File: src/rtl/q_operand_join.sv
// Operand join for the N/X/T -> Q stream: sticky N, one X paired with one T,
// Q = X*T + N (wrapping) delivered on a valid/ready channel with full backpressure.
module q_operand_join #(
  parameter int DATA_W = 32,
  parameter int CNT_W  = 16
) (
  input  logic              aclk,
  input  logic              areset,
  input  logic [DATA_W-1:0] N,
  input  logic              N_valid,
  output logic              N_ready,
  input  logic [DATA_W-1:0] X,
  input  logic              X_valid,
  output logic              X_ready,
  input  logic [DATA_W-1:0] T,
  input  logic              T_valid,
  output logic              T_ready,
  output logic [DATA_W-1:0] Q,
  output logic              Q_valid,
  input  logic              Q_ready,
  output logic [CNT_W-1:0]  q_count,
  output logic              busy
);

  typedef enum logic {COLLECT, OUT} state_t;

  state_t            state_q, state_d;
  logic              run_q, run_d;
  logic [DATA_W-1:0] n_q, n_d;
  logic [DATA_W-1:0] x_q, x_d;
  logic [DATA_W-1:0] t_q, t_d;
  logic [DATA_W-1:0] q_q, q_d;
  logic              x_full_q, x_full_d;
  logic              t_full_q, t_full_d;
  logic [CNT_W-1:0]  q_count_q, q_count_d;

  logic              n_acc, x_acc, t_acc, q_hs, do_mac;
  logic [DATA_W-1:0] mac;

  // run_q keeps every ready low during reset and raises them one cycle after release
  always_ff @(posedge aclk or posedge areset) begin
    if (areset) begin
      state_q   <= COLLECT;
      run_q     <= 1'b0;
      n_q       <= '0;
      x_q       <= '0;
      t_q       <= '0;
      q_q       <= '0;
      x_full_q  <= 1'b0;
      t_full_q  <= 1'b0;
      q_count_q <= '0;
    end else begin
      state_q   <= state_d;
      run_q     <= run_d;
      n_q       <= n_d;
      x_q       <= x_d;
      t_q       <= t_d;
      q_q       <= q_d;
      x_full_q  <= x_full_d;
      t_full_q  <= t_full_d;
      q_count_q <= q_count_d;
    end
  end

  always_comb begin
    state_d   = state_q;
    run_d     = 1'b1;
    n_d       = n_q;
    x_d       = x_q;
    t_d       = t_q;
    q_d       = q_q;
    x_full_d  = x_full_q;
    t_full_d  = t_full_q;
    q_count_d = q_count_q;

    n_acc  = N_valid & run_q;
    x_acc  = X_valid & run_q & ~x_full_q;
    t_acc  = T_valid & run_q & ~t_full_q;
    q_hs   = (state_q == OUT) & Q_ready;
    do_mac = x_full_q & t_full_q & ((state_q == COLLECT) | q_hs);
    // Only the low DATA_W bits of the full product can reach Q, so they are all we form.
    mac    = x_q * t_q + n_q;

    if (n_acc) n_d = N;

    if (q_hs) begin
      q_count_d = q_count_q + CNT_W'(1);
      state_d   = COLLECT;
    end

    // Uses the pre-edge n_q, so an N accepted on this edge applies to the next result.
    if (do_mac) begin
      q_d      = mac;
      x_full_d = 1'b0;
      t_full_d = 1'b0;
      state_d  = OUT;
    end

    // Accepts never collide with do_mac: both need the opposite state of the full flag.
    if (x_acc) begin
      x_d      = X;
      x_full_d = 1'b1;
    end
    if (t_acc) begin
      t_d      = T;
      t_full_d = 1'b1;
    end
  end

  assign N_ready = run_q;
  assign X_ready = run_q & ~x_full_q;
  assign T_ready = run_q & ~t_full_q;
  assign Q       = q_q;
  assign Q_valid = (state_q == OUT);
  assign q_count = q_count_q;
  assign busy    = (state_q == OUT) | x_full_q | t_full_q;

endmodule

File: config.mk
export PLATFORM = ihp-sg13g2
export DESIGN_NAME = q_operand_join
export DESIGN_NICKNAME = d
export VERILOG_FILES = /design/src/rtl/q_operand_join.sv
export SDC_FILE = /design/constraint.sdc
export NUM_CORES = 2
export LEC_CHECK = 0
export ABC_CLOCK_PERIOD_IN_PS = 6800
export BUFFER_PORTS_ARGS = -buffer_cell sg13g2_buf_2
export CAP_MARGIN = 15
export CORE_MARGIN = 20
export CORE_UTILIZATION = 40
export CTS_CLUSTER_DIAMETER = 40
export DETAILED_ROUTE_END_ITERATION = 12
export PLACE_DENSITY = 0.62
export REMOVE_ABC_BUFFERS = 1
export SLEW_MARGIN = 20
export SYNTH_ARGS = -nofsm -noshare
export SYNTH_HDL_FRONTEND = slang
export SYNTH_SLANG_ARGS = --single-unit
File: constraint.sdc
create_clock -name aclk -period 6.8 [get_ports aclk]
set_input_delay 0.68 -clock aclk [delete_from_list [all_inputs] [get_ports aclk]]
set_output_delay 0.68 -clock aclk [all_outputs]
set_load 0.05 [all_outputs]
---- Word-level counts from Yosys, hierarchy flattened ----
Index checks and enable logic that the tools add are counted.
storage, ports and cells
  flip-flop bits (word level) ............. 148
  input port bits ......................... 102
  output and inout bits ................... 53
  logic and storage cells ................. 36
cells by class
  $add $sub $neg .......................... 2
  multipliers ............................. 1
  muxes and demuxes ....................... 5
  bitwise logic cells ..................... 16
  reduce and logical (&&, ||, !) cells .... 3
operator list
  kind                                                             count
  32-bit adder                                                     1
  32-bit by 32-bit multiplier with 32-bit output                   1
  16-bit by 1-bit adder with 16-bit output, second input constant  1
  1-bit bitwise AND                                                10
  2-bit nonzero test                                               3
  1-bit 2-to-1 mux                                                 5
  1-bit NOT                                                        3
  1-bit OR                                                         3

---- Depth between registers and ports, before layout ----
  word-level depth ........................ 5
  mapped depth ............................ 37
  gate-level depth less buffers ........... 27

---- Least setup slack after synthesis ----
Ideal clock, no wire load.
  path kind ............................... register to register
  start ................................... reg t_q[3]
  end ..................................... reg q_q[31], in the netlist Q[31]
  library setup time ...................... 0.128 ns
  arrival ................................. 4.009 ns
  data required time ...................... 6.672 ns
  slack ................................... 2.663 ns
  stages on the path, launching flop included .. 34
  buffers on the path ..................... 6
  clock period less this slack ............ 4.137 ns
  cells stage by stage .................... dfrbpq_1 -> buf_4 -> buf_4 -> nand2_1 -> xnor2_1 -> xor2_1 -> nor3_1 -> nor4_2 -> a21o_1 -> buf_2 -> a221oi_1 -> nor4_1 -> xnor2_1 -> nor2_1 -> and4_1 -> buf_2 -> nor4_1 -> or3_1 -> nand4_1 -> o21ai_1 -> buf_2 -> a221oi_1 -> o21ai_1 -> o21ai_1 -> a21o_1 -> buf_4 -> a221oi_1 -> a221oi_1 -> o21ai_1 -> nand3_1 -> a21oi_2 -> o21ai_1 -> xnor2_1 -> o21ai_1
between the ends
  word-level cells in the longest chain between the ends .. 2
RTL lines
  item                                            line  text
  start, declared                                 31    logic [DATA_W-1:0] t_q, t_d;
  start signal, assigned                          57    t_q <= t_d;
  32-bit by 32-bit multiplier with 32-bit output  82    mac = x_q * t_q + n_q;
  32-bit adder                                    82
  end signal, assigned                            58    q_q <= q_d;
  end, declared                                   32    logic [DATA_W-1:0] q_q, q_d;
Every way passes these cells.
A chain may end at the register's enable or synchronous reset.

---- Worst setup path after layout ----
  start ................................... reg t_q[1]
  end ..................................... reg q_q[31], in the netlist Q[31]
Same word-level chain as after synthesis.

==> results.json <==
{
  "cp_common_cell": "xnor2_1",
  "synth_xor_xnor_area_share_pct": 27.4,
  "clock_skew_ps": 35.0,
  "wl_per_cell_microns": 25.7,
  "utilization_pct": 41.9,
  "nets": 4622,
  "drv_slew": 0,
  "min_from": "Q[14]$_DFFE_PP0P_",
  "grt_pass1_wl_mm": 179,
  "ios": 155,
  "ys_ff_latch": 148,
  "syn_area_per_cell_sq_um": 11.7,
  "synth-main-ff-cell": "dfrbpq_1",
  "clk_latency_ps": 330,
  "yosysSeqAreaShare_pct": 13.9,
  "drv_fanout": 1,
  "drive_gt1_share_pct": 4.75,
  "period_share_pct": 82.7,
  "cts_tree": "done",
  "final_cell_mix": "823 x nand2_1, 766 x xnor2_1, 388 x o21ai_1",
  "drtPass1Iterations": 5,
  "cp-startpoint": "t_q[1]$_DFFE_PP0P_",
  "yosys_warnings": 1,
  "multi_input_area_sq_um": 40300,
  "tap-cell-count": 0,
  "cts_max_level": 5,
  "drc": 0,
  "vias_per_cell": 6.22,
  "cp-start-kind": "flip-flop",
  "cp.required_ps": 6990,
  "path_class": "flip-flop to flip-flop",
  "drt_iter0_drc": 1440,
  "syn-cell-area_sq_um": 52300,
  "critPathMaxFanout": 8,
  "critPathSlowestCell": "a221oi_1",
  "synth_cell_types": 33,
  "cap_violations": 0,
  "rows": 94,
  "routed_wirelength_mm": 116,
  "period_minus_slack_ps": 5630,
  "setup_slack_ps": 1170,
  "pre_cts_ws_ps": 1190,
  "cp.arrival_ps": 5820,
  "endpoint_kind": "flip-flop",
  "diodes": 0,
  "tightest_slew_ps": 475,
  "cts_inserted_buffers": 49,
  "area_delta_synth_final_pct": 2.81,
  "muxShareOfSynthArea_pct": 4.24,
  "finalSetupViolCount": 0,
  "hold_viol": 0,
  "die_w_microns": 401,
  "clkSlewWorstSetupHoldPaths_ps": 20,
  "clockRootBuffer": "buf_16",
  "synth-compound-area-share_pct": 16.6,
  "rsz0062_at_grt": "no",
  "die-area_sq_um": 161000,
  "grt_max_degree": 17,
  "dp_hpwl_mm": 97.7,
  "hp-class": "flip-flop to flip-flop",
  "core_sq_um": 128000,
  "cts_hold_buf": 0,
  "final_common_cell": "nand2_1",
  "clock-sinks": 148,
  "register_area_sq_um": 7250,
  "syn_inst": 4473,
  "antenna_found_initial": 0,
  "ant_nets": 0,
  "grt_use_total_pct": 9.30,
  "first_global_vias": 27522,
  "portBuffers": 154,
  "postCtsSetupBuffers": 0,
  "grt-ovfl-total": 0,
  "cts_resized": 0,
  "r2r_start": "t_q[1]$_DFFE_PP0P_",
  "fin_tns_setup_ps": 0,
  "die_height_microns": 401,
  "via_count": 28181,
  "status": "finished with violations",
  "hold_ws_ps": 277,
  "violations": "fanout limit",
  "fillers": 8361,
  "critical-path-max-stage-delay_ps": 360,
  "cts_buffer_depth": 3,
  "relSlewSlack_pct": 81.1,
  "synth_comb_area_leader": "simple AND/OR/NAND/NOR gates",
  "gp_congestion": 0.502,
  "synth-simple-area-share_pct": 28.9,
  "initial_core_util_pct": 40.7,
  "timing.fmax_mhz": 178
}
[cell type report]
type                            instances  area share, %
Tie cell                                1         0.0135
Multi-Input combinational cell       3800           75.0
Clock buffer                           49           4.14
Timing Repair Buffer                  423           6.24
Clock inverter                         12          0.122
Inverter                               97          0.983
Sequential cell                       148           13.5
[per-stage QoR]
step	cells	area, sq um
floorplan	4046	48100
global placement	4469	51400
detailed placement	4469	51400
CTS	4530	53700
global route	4530	53700
finish	4530	53700
[kinds of logic (layout without fill, tap and decap cells)]
family	after synthesis	in the layout
buf+inv	524	581
compound gates	873	873
simple gates	1818	1818
flops	148	148
xor+xnor	987	987
other cells	1	1
mux	122	122
[critical path: cells and delay by family (launching register included)]
family	cells	cell delay, ps
xor+xnor	10	1830
compound gates	12	1850
buf+inv	3	680
mux	1	210
flops	1	250
simple gates	4	670
[worst paths after layout]
kind                                  endpoint  slack [ps]  cells past startpoint
max reg2reg                  Q[31]$_DFFE_PP0P_        1170                     30
min in group asynchronous  n_q[15]$_DFFE_PP0P_         760                      2
max                          Q[31]$_DFFE_PP0P_        1170                     30
max in group asynchronous  t_q[18]$_DFFE_PP0P_        4550                      7
min reg2reg                  Q[14]$_DFFE_PP0P_         280                      2
min                          Q[14]$_DFFE_PP0P_         280                      2
[flip-flops by register name, summed over array words and instances, names as in the netlist]
name and count:
x_full_q 1, Q 32, t_full_q 1, n_q 32, q_count 16, t_q 32, x_q 32, Q_valid 1
N_ready 1
[routing by layer]
metal	global-route usage, %	vias up	wire length, microns
Metal1	-	14901	-
Metal4	0.232	2	4230
Metal2	21.9	12734	59400
Metal5	0.0338	-	117
Metal3	15.6	544	52700
[cells in the mapped netlist, types with 3 or more instances]
cell type,n,area share [%]
a21o_1,85,2.1
a21oi_1,255,4.4
a21oi_2,3,0.083
a221oi_1,46,1.3
a22oi_1,96,2.0
and2_1,119,2.1
and3_1,33,0.80
and4_1,15,0.42
buf_1,277,3.8
buf_2,63,1.1
buf_4,51,1.4
buf_8,36,1.6
dfrbpq_1,148,14
inv_1,97,1.0
mux2_1,122,4.2
nand2_1,823,11
nand2_2,4,0.083
nand2b_1,67,1.2
nand3_1,89,1.5
nand3b_1,14,0.34
nand4_1,96,2.0
nor2_1,293,4.1
nor2b_1,40,0.69
nor3_1,57,0.99
nor4_1,21,0.44
nor4_2,3,0.12
o21ai_1,388,6.7
or2_1,116,2.0
or3_1,21,0.51
or4_1,7,0.19
xnor2_1,766,21
xor2_1,221,6.1
Power is left out: the tool's default activity adds up to more than one toggle a clock period on the data nets, which glitch-free logic cannot reach.
